The PDK used here is IHP SG13G2 with a modified .lib file: the timing, capacitance and power values were changed, while the .lef, .gds and wire RC files are unchanged. All results below are for the modified .lib, and differ from what the original PDK gives.

[src/rtl/scan_chain_loader.sv]
// Scan-chain configuration loader: accepts config words over valid/ready and shifts them
// LSB-first into the scan chain, asserting scan_en for exactly CHAIN_LEN cycles per load.
module scan_chain_loader #(
    parameter int unsigned CHAIN_LEN = 64,
    parameter int unsigned WORD_W    = 16
) (
    input  logic              clk,
    input  logic              reset_n,
    input  logic              start,
    input  logic              abort,
    input  logic [WORD_W-1:0] cfg_data,
    input  logic              cfg_valid,
    output logic              cfg_ready,
    output logic              scan_en,
    output logic              scan_in,
    output logic              busy,
    output logic              done
);

    localparam int unsigned NWORDS    = (CHAIN_LEN + WORD_W - 1) / WORD_W;
    localparam int unsigned LAST_BITS = CHAIN_LEN - (NWORDS - 1) * WORD_W;
    localparam int unsigned BCW       = $clog2(WORD_W + 1);
    localparam int unsigned WCW       = $clog2(NWORDS + 1);

    typedef enum logic [1:0] {StIdle, StWaitWord, StShift, StDone} state_e;

    state_e            state_q, state_d;
    logic [WCW-1:0]    word_cnt_q, word_cnt_d;
    logic [BCW-1:0]    bit_cnt_q, bit_cnt_d;
    logic [BCW-1:0]    nbits_q, nbits_d;
    logic [WORD_W-1:0] shreg_q, shreg_d;
    logic              cfg_ready_q, cfg_ready_d;
    logic              scan_en_q, scan_en_d;
    logic              scan_in_q, scan_in_d;
    logic              busy_q, busy_d;
    logic              done_q, done_d;
    logic              accept;
    logic              last_word;

    // A word offered in the same cycle as abort must not look accepted to the host.
    assign cfg_ready = cfg_ready_q & ~abort;
    assign scan_en   = scan_en_q;
    assign scan_in   = scan_in_q;
    assign busy      = busy_q;
    assign done      = done_q;

    assign accept    = (state_q == StWaitWord) && cfg_ready_q && cfg_valid && !abort;
    assign last_word = (word_cnt_q == WCW'(NWORDS - 1));

    always_comb begin
        state_d    = state_q;
        word_cnt_d = word_cnt_q;
        bit_cnt_d  = bit_cnt_q;
        nbits_d    = nbits_q;
        shreg_d    = shreg_q;
        scan_in_d  = scan_in_q;

        unique case (state_q)
            StIdle: begin
                if (start && !abort) begin
                    state_d    = StWaitWord;
                    word_cnt_d = '0;
                end
            end
            StWaitWord: begin
                if (abort) begin
                    state_d = StIdle;
                end else if (accept) begin
                    state_d   = StShift;
                    scan_in_d = cfg_data[0];
                    shreg_d   = cfg_data >> 1;
                    bit_cnt_d = '0;
                    nbits_d   = last_word ? BCW'(LAST_BITS) : BCW'(WORD_W);
                end
            end
            StShift: begin
                // bit_cnt_q is the index of the bit currently presented on scan_in.
                if (abort) begin
                    state_d = StIdle;
                end else if (bit_cnt_q == nbits_q - BCW'(1)) begin
                    if (last_word) begin
                        state_d = StDone;
                    end else begin
                        state_d    = StWaitWord;
                        word_cnt_d = word_cnt_q + WCW'(1);
                    end
                end else begin
                    scan_in_d = shreg_q[0];
                    shreg_d   = shreg_q >> 1;
                    bit_cnt_d = bit_cnt_q + BCW'(1);
                end
            end
            StDone: begin
                state_d = StIdle;
            end
            default: begin
                state_d = StIdle;
            end
        endcase

        if (state_d != StShift) begin
            scan_in_d = 1'b0;
        end
        cfg_ready_d = (state_d == StWaitWord);
        scan_en_d   = (state_d == StShift);
        busy_d      = (state_d != StIdle);
        done_d      = (state_d == StDone);
    end

    always_ff @(posedge clk or negedge reset_n) begin
        if (!reset_n) begin
            state_q     <= StIdle;
            word_cnt_q  <= '0;
            bit_cnt_q   <= '0;
            nbits_q     <= '0;
            shreg_q     <= '0;
            cfg_ready_q <= 1'b0;
            scan_en_q   <= 1'b0;
            scan_in_q   <= 1'b0;
            busy_q      <= 1'b0;
            done_q      <= 1'b0;
        end else begin
            state_q     <= state_d;
            word_cnt_q  <= word_cnt_d;
            bit_cnt_q   <= bit_cnt_d;
            nbits_q     <= nbits_d;
            shreg_q     <= shreg_d;
            cfg_ready_q <= cfg_ready_d;
            scan_en_q   <= scan_en_d;
            scan_in_q   <= scan_in_d;
            busy_q      <= busy_d;
            done_q      <= done_d;
        end
    end

endmodule

[config.mk]
export PLATFORM = ihp-sg13g2
export DESIGN_NAME = scan_chain_loader
export DESIGN_NICKNAME = d
export VERILOG_FILES = /design/src/rtl/scan_chain_loader.sv
export SDC_FILE = /design/constraint.sdc
export NUM_CORES = 1
export LEC_CHECK = 0
export BUFFER_PORTS_ARGS = -buffer_cell sg13g2_buf_2
export CORE_ASPECT_RATIO = 1.4
export CORE_UTILIZATION = 30
export DETAILED_ROUTE_END_ITERATION = 6
export LIB_FILES = /design/modified/sg13g2_stdcell_typ_1p20V_25C.lib
export PLACE_DENSITY = 0.55
export SYNTH_ARGS = -nofsm -noshare
export SYNTH_HDL_FRONTEND = slang
export SYNTH_SLANG_ARGS = --single-unit
[constraint.sdc]
create_clock -name clk -period 2.5 [get_ports clk]
set_clock_uncertainty 0.1 [all_clocks]
set_input_delay 0.125 -clock clk [delete_from_list [all_inputs] [get_ports clk]]
set_output_delay 0.125 -clock clk [all_outputs]
set_load 0.02 [all_outputs]
[ihp-sg13g2_excerpts/config.mk]
# From ihp-sg13g2/config.mk (excerpt)
# A value set with ?= is a default, which the design's own settings replace.
export DONT_USE_CELLS += \
sg13g2_lgcp_1 \
sg13g2_sighold \
sg13g2_slgcp_1 \
sg13g2_dfrbp_2
export IO_PLACER_V ?= Metal2
export IO_PLACER_H ?= Metal3
export CORE_MARGIN ?= 17.5
export PLACE_DENSITY ?= 0.65
export MIN_ROUTING_LAYER    ?= Metal2
export MAX_ROUTING_LAYER    ?= Metal5
[ihp-sg13g2_excerpts/tech.lef]
# From ihp-sg13g2/lef/sg13g2_tech.lef (excerpt)
LAYER Metal2
  TYPE ROUTING ;
  DIRECTION VERTICAL ;
  PITCH 0.48 ;
  WIDTH 0.20 ;
END Metal2
LAYER Metal3
  TYPE ROUTING ;
  DIRECTION HORIZONTAL ;
  PITCH 0.42 ;
  WIDTH 0.20 ;
END Metal3
LAYER Metal4
  TYPE ROUTING ;
  DIRECTION VERTICAL ;
  PITCH 0.48 ;
  WIDTH 0.20 ;
END Metal4
LAYER Metal5
  TYPE ROUTING ;
  DIRECTION HORIZONTAL ;
  PITCH 0.42 ;
  WIDTH 0.20 ;
END Metal5
# From ihp-sg13g2/lef/sg13g2_stdcell.lef (excerpt)
SITE CoreSite
  CLASS CORE ;
  SIZE 0.48 BY 3.78 ;
END CoreSite
[ihp-sg13g2_excerpts/setRC.tcl]
# From ihp-sg13g2/setRC.tcl (excerpt)
# kohm/um and pF/um, for estimates until the routed wires are extracted.
set_layer_rc -layer Metal2 -resistance 2.53519E-03 -capacitance 1.69121E-04
set_layer_rc -layer Metal3 -resistance 1.54329E-03 -capacitance 1.82832E-04
set_layer_rc -layer Metal4 -resistance 6.31424E-04 -capacitance 1.66454E-04
set_layer_rc -layer Metal5 -resistance 6.84051E-04 -capacitance 8.57431E-05
set_wire_rc -signal -resistance 2.07259E-03 -capacitance 1.73072E-04
set_wire_rc -clock -resistance 2.48603E-03 -capacitance 1.44812E-04
[ihp-sg13g2_excerpts/modified/cells.lib]
/* modified .lib: these are not the original PDK's values */
/* Excerpt of the modified library that the flow read. Cells: for some kinds of gate, the type with
   the most total area after synthesis of run 1. Some cells of the worst setup path after layout of
   run 1 are included. Some of that path's arcs have their delay table, with only the index points
   near the path's slews and loads. Where several tables fit an arc's edges, the slowest sets its
   delay; tables that set no delay on this path are left out. Further tables are examples, with
   their first few index points only. Other cells, attributes and tables are omitted. */
/* /design/modified/sg13g2_stdcell_typ_1p20V_25C.lib (modified) */
library (sg13g2_stdcell_typ_1p20V_25C) {
  delay_model : table_lookup;
  capacitive_load_unit (1,pf);
  leakage_power_unit : "1pW";
  time_unit : "1ns";
  voltage_unit : "1V";
  nom_voltage : 1.2;
  power_lut_template (POWER_7x7ds1) {
    variable_1 : input_transition_time;
    variable_2 : total_output_net_capacitance;
  }
  lu_table_template (TIMING_DELAY_7x7ds1) {
    variable_1 : input_net_transition;
    variable_2 : total_output_net_capacitance;
  }
  power_lut_template (passive_POWER_7x1ds1) {
    variable_1 : input_transition_time;
  }
  cell (sg13g2_a21o_1) {
    area : 12.7008;
    cell_leakage_power : 197.87;
    pin (X) {
      direction : "output";
      function : "((A1*A2)+B1)";
    }
    pin (A1) {
      direction : "input";
      capacitance : 0.00255453;
    }
    pin (A2) {
      direction : "input";
      capacitance : 0.0026389;
    }
    pin (B1) {
      direction : "input";
      capacitance : 0.00247373;
    }
  }
  cell (sg13g2_a21oi_2) {
    area : 14.5152;
    pin (Y) {
      direction : "output";
      function : "!((A1*A2)+B1)";
      timing () {
        related_pin : "A2";
        timing_sense : negative_unate;
        timing_type : combinational;
        cell_rise (TIMING_DELAY_7x7ds1) {
          index_1 ("0.0186, 0.0966");
          index_2 ("0.001, 0.0468, 0.078");
          values ( \
            "0.0311072, 0.113291, 0.168392", \
            "0.0479146, 0.133502, 0.188681" \
          );
        }
      }
    }
    pin (A1) {
      direction : "input";
      capacitance : 0.00546426;
    }
    pin (A2) {
      direction : "input";
      capacitance : 0.00571546;
    }
    pin (B1) {
      direction : "input";
      capacitance : 0.0053017;
    }
  }
  cell (sg13g2_and2_1) {
    area : 9.072;
    cell_leakage_power : 140.362;
    pin (X) {
      direction : "output";
      function : "(A*B)";
      timing () {
        related_pin : "A";
        timing_sense : positive_unate;
        timing_type : combinational;
        cell_rise (TIMING_DELAY_7x7ds1) {
          index_1 ("0.0186, 0.0966, 0.174");
          index_2 ("0.001, 0.0234, 0.039");
          values ( \
            "0.0623196, 0.126977, 0.168058", \
            "0.092578, 0.15815, 0.19916", \
            "0.112434, 0.178783, 0.220005" \
          );
        }
      }
    }
    pin (A) {
      direction : "input";
      capacitance : 0.00239001;
    }
    pin (B) {
      direction : "input";
      capacitance : 0.00238395;
    }
  }
  cell (sg13g2_buf_1) {
    area : 7.2576;
    pin (X) {
      direction : "output";
      function : "A";
      timing () {
        related_pin : "A";
        timing_sense : positive_unate;
        timing_type : combinational;
        cell_rise (TIMING_DELAY_7x7ds1) {
          index_1 ("0.0186, 0.0966, 0.174");
          index_2 ("0.039, 0.0648");
          values ( \
            "0.0905679, 0.131567", \
            "0.109939, 0.150873", \
            "0.122176, 0.163179" \
          );
        }
      }
    }
    pin (A) {
      direction : "input";
      capacitance : 0.00203705;
    }
  }
  cell (sg13g2_buf_8) {
    area : 23.5872;
    cell_leakage_power : 526.444;
    pin (X) {
      direction : "output";
      function : "A";
      internal_power () {
        related_pin : "A";
        rise_power (POWER_7x7ds1) {
          index_1 ("0.0186, 0.0966");
          index_2 ("0.001, 0.1872");
          values ( \
            "0.0413347, 0.0460621", \
            "0.0405205, 0.0437917" \
          );
        }
      }
    }
    pin (A) {
      direction : "input";
      capacitance : 0.0077092;
    }
  }
  cell (sg13g2_dfrbpq_1) {
    area : 48.9888;
    cell_leakage_power : 352.256;
    pin (Q) {
      direction : "output";
      function : "IQ";
      timing () {
        related_pin : "CLK";
        timing_sense : non_unate;
        timing_type : rising_edge;
        cell_rise (TIMING_DELAY_7x7ds1) {
          index_1 ("0.0186, 0.0966");
          index_2 ("0.0234, 0.039");
          values ( \
            "0.148443, 0.177464", \
            "0.174, 0.2031" \
          );
        }
      }
    }
    pin (CLK) {
      direction : "input";
      capacitance : 0.0025758;
      internal_power () {
        rise_power (passive_POWER_7x1ds1) {
          index_1 ("0.0186, 0.0966");
          values ( \
            "0.0149132, 0.0143917" \
          );
        }
      }
    }
    pin (D) {
      direction : "input";
      capacitance : 0.00132025;
    }
    pin (RESET_B) {
      direction : "input";
      capacitance : 0.00473059;
    }
    ff (IQ,IQN) {
      clear : "RESET_B'";
      clocked_on : "CLK";
      next_state : "D";
    }
  }
  cell (sg13g2_inv_1) {
    area : 5.4432;
    cell_leakage_power : 51.0326;
    pin (Y) {
      direction : "output";
      function : "!(A)";
      timing () {
        related_pin : "A";
        timing_sense : negative_unate;
        timing_type : combinational;
        cell_rise (TIMING_DELAY_7x7ds1) {
          index_1 ("0.0186, 0.0966");
          index_2 ("0.001, 0.0234");
          values ( \
            "0.0162461, 0.0670686", \
            "0.0314684, 0.100629" \
          );
        }
      }
    }
    pin (A) {
      direction : "input";
      capacitance : 0.00301082;
    }
  }
  cell (sg13g2_mux2_1) {
    area : 18.144;
    cell_leakage_power : 221.705;
    pin (X) {
      direction : "output";
      function : "(!S*A0)+(S*A1)";
      internal_power () {
        related_pin : "S";
        rise_power (POWER_7x7ds1) {
          index_1 ("0.0186, 0.0966");
          index_2 ("0.001, 0.0234");
          values ( \
            "0.00635374, 0.00662016", \
            "0.0062898, 0.00654271" \
          );
        }
      }
    }
    pin (A0) {
      direction : "input";
      capacitance : 0.00264152;
    }
    pin (A1) {
      direction : "input";
      capacitance : 0.00274038;
    }
    pin (S) {
      direction : "input";
      capacitance : 0.00479779;
    }
  }
  cell (sg13g2_mux2_2) {
    area : 19.9584;
    pin (X) {
      direction : "output";
      function : "(!S*A0)+(S*A1)";
      timing () {
        related_pin : "S";
        timing_sense : negative_unate;
        timing_type : combinational;
        when : "(A0 * !A1)";
        cell_fall (TIMING_DELAY_7x7ds1) {
          index_1 ("0.0966, 0.174, 0.3294");
          index_2 ("0.001, 0.0468");
          values ( \
            "0.117923, 0.166019", \
            "0.130921, 0.178898", \
            "0.149612, 0.197563" \
          );
        }
      }
    }
    pin (A0) {
      direction : "input";
      capacitance : 0.00263348;
    }
    pin (A1) {
      direction : "input";
      capacitance : 0.00273151;
    }
    pin (S) {
      direction : "input";
      capacitance : 0.00479007;
    }
  }
  cell (sg13g2_nand2b_1) {
    area : 9.072;
    cell_leakage_power : 101.608;
    pin (Y) {
      direction : "output";
      function : "!(!A_N*B)";
      timing () {
        related_pin : "A_N";
        timing_sense : positive_unate;
        timing_type : combinational;
        cell_fall (TIMING_DELAY_7x7ds1) {
          index_1 ("0.174, 0.3294");
          index_2 ("0.001, 0.0234");
          values ( \
            "0.0941688, 0.173648", \
            "0.116974, 0.19735" \
          );
        }
      }
    }
    pin (A_N) {
      direction : "input";
      capacitance : 0.00269062;
    }
    pin (B) {
      direction : "input";
      capacitance : 0.00363044;
    }
  }
  cell (sg13g2_nand4_1) {
    area : 10.8864;
    pin (Y) {
      direction : "output";
      function : "!(A*B*C*D)";
      timing () {
        related_pin : "B";
        timing_sense : negative_unate;
        timing_type : combinational;
        cell_fall (TIMING_DELAY_7x7ds1) {
          index_1 ("0.0186, 0.0966");
          index_2 ("0.001, 0.0234, 0.039");
          values ( \
            "0.058403, 0.204342, 0.304656", \
            "0.0796257, 0.230604, 0.33141" \
          );
        }
      }
    }
    pin (A) {
      direction : "input";
      capacitance : 0.00344524;
    }
    pin (B) {
      direction : "input";
      capacitance : 0.00361241;
    }
    pin (C) {
      direction : "input";
      capacitance : 0.00363488;
    }
    pin (D) {
      direction : "input";
      capacitance : 0.00359921;
    }
  }
  cell (sg13g2_nor2_1) {
    area : 7.2576;
    cell_leakage_power : 70.485;
    pin (Y) {
      direction : "output";
      function : "!(A+B)";
      timing () {
        related_pin : "A";
        timing_sense : negative_unate;
        timing_type : combinational;
        cell_rise (TIMING_DELAY_7x7ds1) {
          index_1 ("0.0186, 0.0966, 0.174");
          index_2 ("0.001, 0.0234");
          values ( \
            "0.0251687, 0.10375", \
            "0.0393664, 0.122424", \
            "0.0470808, 0.138718" \
          );
        }
      }
    }
    pin (A) {
      direction : "input";
      capacitance : 0.00316231;
    }
    pin (B) {
      direction : "input";
      capacitance : 0.00303582;
    }
  }
  cell (sg13g2_o21ai_1) {
    area : 9.072;
    cell_leakage_power : 102.578;
    pin (Y) {
      direction : "output";
      function : "!((A1+A2)*B1)";
      timing () {
        related_pin : "A1";
        timing_sense : negative_unate;
        timing_type : combinational;
        cell_rise (TIMING_DELAY_7x7ds1) {
          index_1 ("0.0186, 0.0966");
          index_2 ("0.001, 0.0234, 0.039");
          values ( \
            "0.0394365, 0.13194, 0.195281", \
            "0.0562555, 0.151059, 0.214566" \
          );
        }
      }
    }
    pin (A1) {
      direction : "input";
      capacitance : 0.00414701;
    }
    pin (A2) {
      direction : "input";
      capacitance : 0.00410894;
    }
    pin (B1) {
      direction : "input";
      capacitance : 0.00394784;
    }
  }
  cell (sg13g2_or2_1) {
    area : 9.072;
    cell_leakage_power : 125.236;
    pin (X) {
      direction : "output";
      function : "(A+B)";
      timing () {
        related_pin : "A";
        timing_sense : positive_unate;
        timing_type : combinational;
        cell_rise (TIMING_DELAY_7x7ds1) {
          index_1 ("0.0186, 0.0966");
          index_2 ("0.001, 0.0234");
          values ( \
            "0.0417114, 0.0905323", \
            "0.0692125, 0.118421" \
          );
        }
      }
    }
    pin (A) {
      direction : "input";
      capacitance : 0.00251812;
    }
    pin (B) {
      direction : "input";
      capacitance : 0.00234306;
    }
  }
  cell (sg13g2_xnor2_1) {
    area : 14.5152;
    cell_leakage_power : 128.546;
    pin (Y) {
      direction : "output";
      function : "!(A^B)";
      timing () {
        related_pin : "A";
        timing_sense : non_unate;
        timing_type : combinational;
        cell_rise (TIMING_DELAY_7x7ds1) {
          index_1 ("0.0186, 0.0966, 0.174");
          index_2 ("0.001, 0.0234, 0.039");
          values ( \
            "0.0397092, 0.136083, 0.201733", \
            "0.0598146, 0.159566, 0.225482", \
            "0.0723045, 0.179848, 0.246333" \
          );
        }
      }
    }
    pin (A) {
      direction : "input";
      capacitance : 0.00725211;
    }
    pin (B) {
      direction : "input";
      capacitance : 0.00656392;
    }
  }
}
Results with the modified .lib:
After elaboration in Yosys (flattened, before gate mapping) --
Index checks and enable logic that the tools add are counted.
Cells by class: $add $sub $neg 3, multiply operators 0, divide/modulo/power cells 0, $lt $le $gt $ge 0, eq/ne operators 20, shifts and indexed selects 0, multiplexer cells 28, bitwise gates (word level) 2, reductions and logical operators 14
Operator list (count):
- 16-bit 2-to-1 mux | 4
- 16-bit case mux with 2 select lines | 1
- 5-bit 2-to-1 mux | 4
- 2-bit != test, second input constant | 8
- 5-bit AND reduction | 3
- 2-bit 2-to-1 mux | 6
- 3-bit 2-to-1 mux | 4
- 5-bit case mux with 2 select lines | 1
- 2-bit equality test, second input constant | 4
- 2-bit case mux with 4 select lines | 1
- 3-bit by 2-bit != test with 1-bit output, second input constant | 2
- 3-bit != test, second input constant | 2
- 3-bit case mux with 2 select lines | 1
- 2-bit nonzero test | 3
- 5-bit by 1-bit adder with 5-bit output, second input constant | 1
- 5-bit equality test | 1
- 1-bit 2-to-1 mux | 5
- 5-bit by 1-bit subtractor with 5-bit output, second input constant | 1
- 2-bit by 1-bit equality test with 1-bit output, second input constant | 2
- 1-bit logical AND | 4
- 3-bit by 1-bit adder with 3-bit output, second input constant | 1
- 3-bit by 2-bit equality test with 1-bit output, second input constant | 1
- 3-bit AND reduction | 1
- 3-bit nonzero test | 1
- other kinds (5) | 5
Word-level totals: register bits 32, latch bits 0, bits in writable memories 0, bits in read-only memories 0, bits of input ports 21, output and inout bits 5, logic and storage cells 77, memories kept 0

Depth between registers and ports, before layout --
Gate-level depths: netlist of run 1.
depth after elaboration 10, mapped depth 6, gate-level depth less buffers 5

Worst setup path before layout of run 1 --
Ideal clock, no wire load.
kind register to register, start register bit_cnt_q[0], end register shreg_q[10], data arrival time 682 ps, data required time 2321 ps, slack 1639 ps, cell stages (with the launch flop) 6, period minus slack after synthesis 861 ps, cell sequence dfrbpq_1 nand4_1 nand2b_1 a21oi_2 buf_8 mux2_1
On the way: longest elaborated chain between the ends 3
RTL lines:
- start: declaration | RTL line 29 | logic [BCW-1:0] bit_cnt_q, bit_cnt_d;
- start signal: assignment | RTL line 125 | bit_cnt_q <= bit_cnt_d;
- 5-bit equality test | RTL line 80 | end else if (bit_cnt_q == nbits_q - BCW'(1)) begin
- 2-bit != test (no source line)
- 5-bit AND reduction (no source line)
- end signal: assignment | RTL line 127 | shreg_q <= shreg_d;
- end: declaration | RTL line 31 | logic [WORD_W-1:0] shreg_q, shreg_d;
No other way between the ends. A chain may end at the register's enable or synchronous reset.

Worst setup path after layout of run 1 --
start register bit_cnt_q[0], end register shreg_q[1]
Same word-level chain as after synthesis.

The excerpt's cells in the synthesized netlist of run 1 --
Cells by type:
- dfrbpq_1 | count 31, area 1518.7 sq um
- mux2_1 | count 30, area 544.3 sq um
- buf_8 | count 3, area 70.8 sq um
- nor2_1 | count 8, area 58.1 sq um
- nand2b_1 | count 6, area 54.4 sq um
- a21o_1 | count 4, area 50.8 sq um
- inv_1 | count 9, area 49.0 sq um
- and2_1 | count 5, area 45.4 sq um
- o21ai_1 | count 4, area 36.3 sq um
- nand4_1 | count 3, area 32.7 sq um
- or2_1 | count 3, area 27.2 sq um
- buf_1 | count 3, area 21.8 sq um
- mux2_2 | count 1, area 20.0 sq um
- a21oi_2 | count 1, area 14.5 sq um
- xnor2_1 | count 1, area 14.5 sq um
- other types (11) | count 30, area 302.9 sq um
- all cells | count 142, area 2861.2 sq um

Slew, load and delay along the final worst setup path of run 1 --
Loads are pin plus wire capacitance. Wire resistance can move a delay away from a plain table lookup.
Start of the path: kind register to register, launch clock arrival 0.1165 ns
Arc by arc:
- dfrbpq_1 | pins CLK->Q, transitions rise->rise, input wire delay 0.0000 ns, slew at the input 0.0222 ns, fanout 6, load 0.0272 pF, cell delay 0.1564 ns
- nand4_1 | pins B->Y, transitions rise->fall, input wire delay 0.0004 ns, slew at the input 0.0778 ns, fanout 6, load 0.0247 pF, cell delay 0.2326 ns
- nand2b_1 | pins A_N->Y, transitions fall->fall, input wire delay 0.0003 ns, slew at the input 0.2405 ns, fanout 3, load 0.0151 pF, cell delay 0.1542 ns
- a21oi_2 | pins A2->Y, transitions fall->rise, input wire delay 0.0001 ns, slew at the input 0.0840 ns, fanout 7, load 0.0357 pF, cell delay 0.1092 ns
- buf_1 | pins A->X, transitions rise->rise, input wire delay 0.0004 ns, slew at the input 0.1034 ns, fanout 8, load 0.0464 pF, cell delay 0.1222 ns
- mux2_2 | pins S->X, transitions rise->fall, input wire delay 0.0009 ns, slew at the input 0.1106 ns, fanout 1, load 0.0025 pF, cell delay 0.1218 ns
At the end point: data arrival time 1.0151 ns, data required time 2.4374 ns, slack 1.4223 ns

Results with the modified .lib:
==> results of run 1 <==
-- placed cells by master, fill, tap and decap left out --
cell      instances
dfrbpq_1         31
mux2_1           30
buf_2            25
buf_1            11
inv_1            10
buf_4             9
nor2_1            8
nor2b_1           6
nand2b_1          6
and2_1            5
nand2_1           4
nand3_1           4
o21ai_1           4
a21o_1            4
nand4_1           3
nand3b_1          3
a21oi_1           3
nor3_1            3
or2_1             3
a22oi_1           2
a221oi_1          2
xor2_1            1
xnor2_1           1
a21oi_2           1
or3_2             1
nor4_1            1
mux2_2            1
-- worst min-delay path, stage by stage --
cell	delay, ps
buf_2	30
nand2_1	30
a21oi_1	30
-- power groups by stage --
stage               Combinational [µW]  Sequential [µW]  Clock [µW]
finish                             136             1210         258
floorplan                         99.7             1200           0
global route                       152             1230         288
CTS                                137             1210         270
global placement                   132             1210           0
detailed placement                 137             1220           0
-- synthesized netlist by cell type --
library cell | count | area share, %
dfrbpq_1 | 31 | 53
mux2_1 | 30 | 19
inv_1 | 9 | 1.7
nor2_1 | 8 | 2.0
nand2b_1 | 6 | 1.9
nor2b_1 | 6 | 1.9
and2_1 | 5 | 1.6
a21o_1 | 4 | 1.8
nand2_1 | 4 | 1.0
nand3_1 | 4 | 1.3
o21ai_1 | 4 | 1.3
a21oi_1 | 3 | 0.95
buf_1 | 3 | 0.76
buf_8 | 3 | 2.5
nand3b_1 | 3 | 1.3
nand4_1 | 3 | 1.1
nor3_1 | 3 | 0.95
or2_1 | 3 | 0.95
a221oi_1 | 2 | 1.0
a22oi_1 | 2 | 0.76
a21oi_2 | 1 | 0.51
mux2_2 | 1 | 0.70
nor4_1 | 1 | 0.38
or3_2 | 1 | 0.51
xnor2_1 | 1 | 0.51
xor2_1 | 1 | 0.51
-- sequential cells by signal (all words and copies together), names as in the netlist --
| register | flops |
|---|---|
| scan_en | 1 |
| scan_in | 1 |
| bit_cnt_q | 5 |
| word_cnt_q | 3 |
| state_q | 2 |
| nbits_q | 1 |
| busy | 1 |
| done | 1 |
| shreg_q | 15 |
| cfg_ready_q | 1 |
-- stage by stage --
step	power [µW]	setup WS, ps	area (µm²)
floorplan	1300	1639	2861
global placement	1347	1451	3075
detailed placement	1355	1411	3075
CTS	1622	1409	3211
global route	1667	1337	3211
finish	1608	1422	3211
-- how the worst min path moves through the flow --
| stage | from | to | slack, ps | cells after the start |
|---|---|---|---|---|
| 3_3_place_gp | word_cnt_q[2] | word_cnt_q[2] | 80 | 2 |
| 2_1_floorplan | word_cnt_q[2] | word_cnt_q[2] | 70 | 2 |
| 4_1_cts | cfg_data[0] | scan_in | 20 | 3 |
| 3_5_place_dp | word_cnt_q[2] | word_cnt_q[2] | 80 | 2 |
| 5_1_grt | cfg_data[0] | scan_in | 20 | 3 |
| 6_report | cfg_data[0] | scan_in | 30 | 3 |
-- per-layer routing --
| layer | vias to the layer above | part of all wire [%] | GRT usage (%) |
|---|---|---|---|
| Metal1 | 596 | - | - |
| Metal2 | 516 | 53 | 10.49 |
| Metal3 | 21 | 45 | 6.148 |
| Metal4 | 0 | 1.6 | 0 |
| Metal5 | - | 0 | 0 |
-- final cells by class --
class | count | area, µm² | share of cell area, %
multi-input cells | 96 | 1201 | 37.40
inverters | 9 | 48.99 | 1.525
repair buffers | 36 | 306.6 | 9.548
clock inverters | 1 | 5.443 | 0.1695
clock buffers | 9 | 130.6 | 4.068
flip-flops and latches | 31 | 1519 | 47.29
-- logic make-up after synthesis --
logic type / Yosys count / share of synthesized area, %
multiplexers: 31 / 19.72
flip-flops: 31 / 53.08
AO/OA/AOI/OAI: 16 / 6.275
XOR/XNOR: 2 / 1.015
AND/OR/NAND/NOR: 47 / 14.97
buffers and inverters: 15 / 4.946
==> impl_metrics.tcl, run 1 <==
set metrics [dict create \
    status "complete, no violations" \
    avgSynthCellArea_um2 20.15 \
    routed_wl_um 4724 \
    slowest_delay_ps 230 \
    dp_cells 172 \
    cts_tree "done" \
    cts.sinks 31 \
    cp_max_fo 8 \
    crit_chain "nand4_1 -> nand2b_1 -> a21oi_2 -> buf_1 -> mux2_2" \
    hp-class "in -> reg" \
    grt_pass1_vias 1229 \
    io_buffers 25 \
    synth_cells 142 \
    cp.depth 5 \
    yosysSeqAreaShare_pct 53.08 \
    hold_viol_final 0 \
    ios 26 \
    p_leak_uw 0.3860 \
    switchingPower_uw 227.5 \
    p_int_uw 1380 \
    synth_nets 163 \
    grt_max_degree 9 \
    peakVddDrop_v 0.001790 \
    dieHeight_um 150.6 \
    rsz0062_at_grt "false" \
    critPathLaunchType "flop" \
    max_freq_mhz 927.9 \
    hpwl_um 3634 \
    h-tree-depth 3 \
    holdWs_ps 28.95 \
    finalCritPeriodShare_pct 43.11 \
    gp_congestion 0.4739 \
    pwr-share-clk_pct 16.1 \
    design.core.area_mm2 0.009308 \
    die-area_mm2 0.01770 \
    tap-cell-count 0 \
    layout_min_cycle_time_ps 1078 \
    die_w_um 117.5 \
    powerDensity_mw_per_mm2 500.5 \
    utilization_pct 34.50 \
    post-cts-setup-buffers 0 \
    syn2layout_area_growth_pct 12.24 \
    setup_tns_ps 0 \
    fillers 612 \
    ant_nets 0 \
    cp_slowest_cell "nand4_1" \
    slew_headroom_pct 90.41 \
    crit_start "bit_cnt_q[0]" \
    seqPwrFrac_pct 75.5 \
    ys_types 26 \
    worst_pin_slew_ps 240.5 \
    drv_cap 0 \
    antenna_found_initial 0 \
    clk_pin_slew_ps 20 \
    wl_metal2_um 2517 \
    cts_hold_buf 0 \
    drc 0 \
    fanout_violations 0 \
    combPwrFrac_pct 8.5 \
    worstRegToRegCells 5 \
    cts_resized 0 \
    drt-pass1-iter-count 4 \
    timing.rr.end "shreg_q[1]" \
    ys_warn_count 1 \
    drive_gt1_share_pct 20.33 \
    crit_type "reg -> reg" \
    cp.arrival_ps 1020 \
    grt_pass1_wl_um 7603 \
    insertion_delay_ps 120 \
    critPathCapture "shreg_q[1]" \
    route.metal3.wl_um 2130 \
    start_util_pct 30.74 \
    p_sw_share_pct 14.15 \
    worst-endpoint-required_ps 2440 \
    num-nets-final 204 \
    end_kind "flop" \
    netlist_area_mm2 0.002861 \
    n_antenna_cell 0 \
    drt_iter0_drc 32 \
    grt_overflow_total 0 \
    dr_wl_metal4_um 77 \
    critPathBufInv 1 \
    routedWlPerCell_um 25.96 \
    clockRootBuffer "buf_4" \
    vias_per_cell 6.225 \
    gr-usage-all-layers_pct 4.005 \
    vias 1133 \
    reg2reg_setup_slack_ps 1420 \
    clockBufferDepth 2 \
    r2r-start "bit_cnt_q[0]" \
    cpLargestDelayFamily "simple AND/OR/NAND/NOR gates" \
    slew_violations 0 \
    finalSetupViolations 0 \
    synth_seq_cells 31 \
    cts_buffers 9 \
    fin_cells 182 \
    rows 30 \
]
(Power assumes the default switching activity.)
==> inputs of run 2 (changes only) <==
==> constraint.sdc (replaced) <==
create_clock -name clk -period 1 [get_ports clk]
set_clock_uncertainty 0.1 [all_clocks]
set_input_delay 0.05 -clock clk [delete_from_list [all_inputs] [get_ports clk]]
set_output_delay 0.05 -clock clk [all_outputs]
set_load 0.02 [all_outputs]
Results with the modified .lib:
==> impl_metrics.tcl, run 2 (same netlist as run 1, synthesis figures left out) <==
set metrics [dict create \
    status "complete, no violations" \
    die-area_mm2 0.01770 \
    gr-usage-all-layers_pct 4.082 \
    rows 30 \
    max_freq_mhz 1140 \
    clockRootBuffer "buf_4" \
    start_util_pct 30.74 \
    reg_top3 "shreg_q x15, bit_cnt_q x5, word_cnt_q x3" \
    gp_congestion 0.4717 \
    end_kind "flop" \
    clk_pin_slew_ps 20 \
    grt_pass1_wl_um 7668 \
    regMostFlops "shreg_q" \
    cts_buffers 9 \
    slew_headroom_pct 93.60 \
    fillers 590 \
    slew_violations 0 \
    tap-cell-count 0 \
    hpwl_um 3615 \
    worst_pin_slew_ps 160.4 \
    hold_viol_final 0 \
    drive_gt1_share_pct 20.42 \
    routedWlPerCell_um 24.76 \
    ios 26 \
    io_buffers 25 \
    critPathLaunchType "flop" \
    grt_max_degree 9 \
    routed_wl_um 4730 \
    utilization_pct 35.98 \
    p_leak_uw 0.3818 \
    ant_nets 0 \
    clockBufferDepth 2 \
    antenna_found_initial 0 \
    die_w_um 117.5 \
    drv_cap 0 \
    hp-class "in -> reg" \
    drc 0 \
    regArea_mm2 0.001519 \
    drt-pass1-iter-count 4 \
    finalSetupViolations 0 \
    syn2layout_area_growth_pct 17.06 \
    route.metal3.wl_um 2230 \
    layout_min_cycle_time_ps 877.3 \
    grt_overflow_total 0 \
    h-tree-depth 3 \
    vias_per_cell 6.115 \
    setup_tns_ps 0 \
    worst-endpoint-required_ps 940 \
    insertion_delay_ps 120 \
    cp_max_fo 8 \
    multi_input_comb_area_mm2 0.001201 \
    final_cell_mix "31 x dfrbpq_1, 30 x mux2_1, 26 x buf_2" \
    n_antenna_cell 0 \
    num-nets-final 213 \
    dieHeight_um 150.6 \
    rsz0062_at_grt "false" \
    cts.sinks 31 \
    crit_type "reg -> reg" \
    fanout_violations 0 \
    drt_iter0_drc 76 \
    cts_tree "done" \
    wl_metal2_um 2475 \
    vias 1168 \
    cp.arrival_ps 810 \
    grt_pass1_vias 1255 \
    cts_resized 0 \
    dr_wl_metal4_um 24 \
    peakVddDrop_v 0.003497 \
    largest_reg_flops 15 \
    design.core.area_mm2 0.009308 \
    final_common_cell "dfrbpq_1" \
    powerDensity_mw_per_mm2 1206 \
    finalCritPeriodShare_pct 87.73 \
]
==> run 2: report_power, final <==
part | switching, µW | internal (µW)
registers | 153 | 2880
clock network | 269 | 373
logic | 150 | 216
total | 572 | 3470
==> run 2: timing repair <==
item	4_1_cts	5_1_grt
hold endpoints to repair	8	3
setup buffers	0	0
hold buffers	4	3
==> run 2: path summary, 6_finish.rpt <==
check                              start       endpoint  slack (ps)  cells past startpoint
setup / recovery            bit_cnt_q[0]    shreg_q[12]         120                      5
hold / removal               cfg_data[5]     shreg_q[4]           5                      3
setup reg to reg            bit_cnt_q[0]    shreg_q[12]         120                      5
hold reg to reg            word_cnt_q[2]  word_cnt_q[2]          90                      2
max in group asynchronous        reset_n     shreg_q[3]         360                      4
min in group asynchronous        reset_n     state_q[1]         160                      2
==> run 2: layer usage <==
layer   share of wire (%)  track usage [%]
Metal2                 52            10.97
Metal5                  0                0
Metal4               0.51                0
Metal3                 47            6.068
==> run 2: area by class of cell <==
cell class	count	share of cell area (%)
inverter	9	1.463
timing repair buffer	45	13.27
multi-input combinational	96	35.86
clock inverter	1	0.1625
clock buffer	9	3.900
sequential	31	45.34
==> run 2: critical path: stages (launching register included) <==
cell and delay, ps:
dfrbpq_1 160, nand4_1 110, nand2b_1 130, a21oi_2 110
buf_2 90, mux2_1 100
==> run 2: stage by stage <==
| stage | hold slack (ps) | worst slack (ps) | power, µW | area (µm²) | cells |
|---|---|---|---|---|---|
| after global placement | 65.63 | 138.0 | 3373 | 3099 | 174 |
| after detailed placement | 61.21 | 128.6 | 3391 | 3099 | 174 |
| after CTS | 0.02971 | 124.6 | 4058 | 3300 | 188 |
| final | 5.354 | 122.7 | 4040 | 3349 | 191 |
| after global routing | -0.9119 | 66.99 | 4190 | 3349 | 191 |
| after floorplan | 15.00 | 139.0 | 3250 | 2861 | 142 |
==> inputs of run 3 (changes only) <==
--- a/config.mk
+++ b/config.mk
@@ -5,12 +5,12 @@
 export SDC_FILE = /design/constraint.sdc
 export NUM_CORES = 1
 export LEC_CHECK = 0
-export BUFFER_PORTS_ARGS = -buffer_cell sg13g2_buf_2
 export CORE_ASPECT_RATIO = 1.4
 export CORE_UTILIZATION = 30
 export DETAILED_ROUTE_END_ITERATION = 6
+export DONT_BUFFER_PORTS = 1
 export LIB_FILES = /design/modified/sg13g2_stdcell_typ_1p20V_25C.lib
-export PLACE_DENSITY = 0.55
+export PLACE_DENSITY = 0.52
 export SYNTH_ARGS = -nofsm -noshare
 export SYNTH_HDL_FRONTEND = slang
 export SYNTH_SLANG_ARGS = --single-unit
Results with the modified .lib:
==> impl_metrics.tcl, run 3 (same netlist as run 1, synthesis figures left out) <==
set metrics [dict create \
    timing.rr.end "shreg_q[14]" \
    fillers 602 \
    grt_overflow_total 0 \
    rows 30 \
    io_buffers 0 \
    grt_pass1_wl_um 7452 \
    end_kind "flop" \
    largest_reg_flops 15 \
    power.total_uw 4026 \
    max_freq_mhz 1095 \
    critPathLaunchType "flop" \
    reg_top3 "shreg_q x15, bit_cnt_q x5, word_cnt_q x3" \
    cts_tree "done" \
    num-nets-final 200 \
    hold_viol_final 1 \
    fanout_violations 0 \
    rsz0062_at_grt "false" \
    n_antenna_cell 0 \
    clk_pin_slew_ps 20 \
    worst_pin_slew_ps 162.9 \
    start_util_pct 30.74 \
    gp_congestion 0.4891 \
    final_cell_mix "31 x dfrbpq_1, 30 x mux2_1, 18 x dlygate4sd3_1" \
    layout_min_cycle_time_ps 913.4 \
    finalCritPeriodShare_pct 91.34 \
    reg2reg_setup_slack_ps 90 \
    hpwl_um 3345 \
    ios 26 \
    gr-usage-all-layers_pct 4.011 \
    insertion_delay_ps 110 \
    setup_tns_ps 0 \
    finalSetupViolations 0 \
    ant_nets 0 \
    cp.arrival_ps 850 \
    crit_type "reg -> reg" \
    hold_depth 3 \
    powerDensity_mw_per_mm2 1220 \
    syn2layout_area_growth_pct 15.35 \
    slew_violations 0 \
    regMostFlops "shreg_q" \
    tap-cell-count 0 \
    peakVddDrop_v 0.004636 \
    final_common_cell "dfrbpq_1" \
    drive_gt1_share_pct 6.742 \
    drt_iter0_drc 22 \
    cts_resized 0 \
    dieHeight_um 150.6 \
    r2r-start "bit_cnt_q[0]" \
    holdWs_ps -1.419 \
    worst-endpoint-required_ps 940 \
    cts_buffers 9 \
    violations "hold timing" \
    die_w_um 117.5 \
    design.core.area_mm2 0.009308 \
    hp-class "in -> reg" \
    p_leak_uw 0.3839 \
    status "finished with violations" \
    grt_pass1_vias 1192 \
    vias 1094 \
    clockBufferDepth 2 \
    worstHoldStart "abort" \
    drv_cap 0 \
    hold_end "done" \
    antenna_found_initial 0 \
    worstRegToRegCells 5 \
    vias_per_cell 6.146 \
    drc 0 \
    slew_headroom_pct 93.50 \
    routed_wl_um 4748 \
    grt_max_degree 32 \
    h-tree-depth 3 \
    cp_max_fo 8 \
    drt-pass1-iter-count 4 \
    routedWlPerCell_um 26.67 \
    cts.sinks 31 \
    die-area_mm2 0.01770 \
    clockRootBuffer "buf_4" \
]
run 3: changes by cell type in the layout (fill, tap and decap cells not counted):
cell           previous run  this run
buf_4                    10         9
dlygate4sd3_1             7        18
buf_1                    11        14
buf_2                    26         0
run 3: worst max-delay path, stage by stage, from the launching register on:
cell and delay, ps:
dfrbpq_1 160, nand4_1 110, nand2b_1 130, a21oi_2 110, buf_1 110, mux2_1 110
run 3: power by group:
group          switching (µW)  internal [µW]
sequential                152           2880
combinational             131            214
clock                     277            373
total                     560           3470
run 3: metal layers:
| layer | track usage (%) | wire (µm) | vias to the layer above |
|---|---|---|---|
| Metal2 | 9.883 | 2498 | 484 |
| Metal5 | 0 | 0 | - |
| Metal3 | 6.610 | 2196 | 16 |
| Metal4 | 0 | 53 | 0 |
| Metal1 | - | - | 594 |
run 3: how the worst max path moves through the flow:
| stage | startpoint | end | slack (ps) | cells past startpoint |
|---|---|---|---|---|
| 6_report | bit_cnt_q[0] | shreg_q[14] | 90 | 5 |
| 5_1_grt | bit_cnt_q[0] | shreg_q[1] | 10 | 5 |
| 4_1_cts | bit_cnt_q[0] | shreg_q[14] | 70 | 5 |
| 3_5_place_dp | bit_cnt_q[0] | shreg_q[14] | 80 | 5 |
| 3_3_place_gp | bit_cnt_q[0] | shreg_q[1] | 110 | 5 |
| 2_1_floorplan | bit_cnt_q[0] | shreg_q[10] | 140 | 5 |
run 3: repair_timing:
item	CTS	global route
setup buffers	0	0
hold buffers	18	0
hold endpoints to repair	52	0
run 3: through the flow:
stage / hold WS, ps / cell area (µm²) / setup slack [ps] / instances / util (%)
after floorplan: 15.00 / 2861 / 139.0 / 142 / -
after global placement: 25.54 / 2841 / 110.5 / 146 / 30.53
after detailed placement: 26.29 / 2841 / 84.63 / 146 / 30.53
after CTS: 3.546 / 3271 / 72.82 / 174 / 35.15
after global routing: 16.09 / 3300 / 10.47 / 178 / 35.46
final: -1.419 / 3300 / 86.64 / 178 / 35.46
run 3: layout make-up:
type | count | area, µm² | area share (%)
sequential | 31 | 1519 | 46.01
clock buffer | 9 | 130.6 | 3.958
clock inverter | 1 | 5.443 | 0.1649
multi-input combinational | 96 | 1201 | 36.39
inverter | 9 | 48.99 | 1.484
timing repair buffer | 32 | 395.5 | 11.98
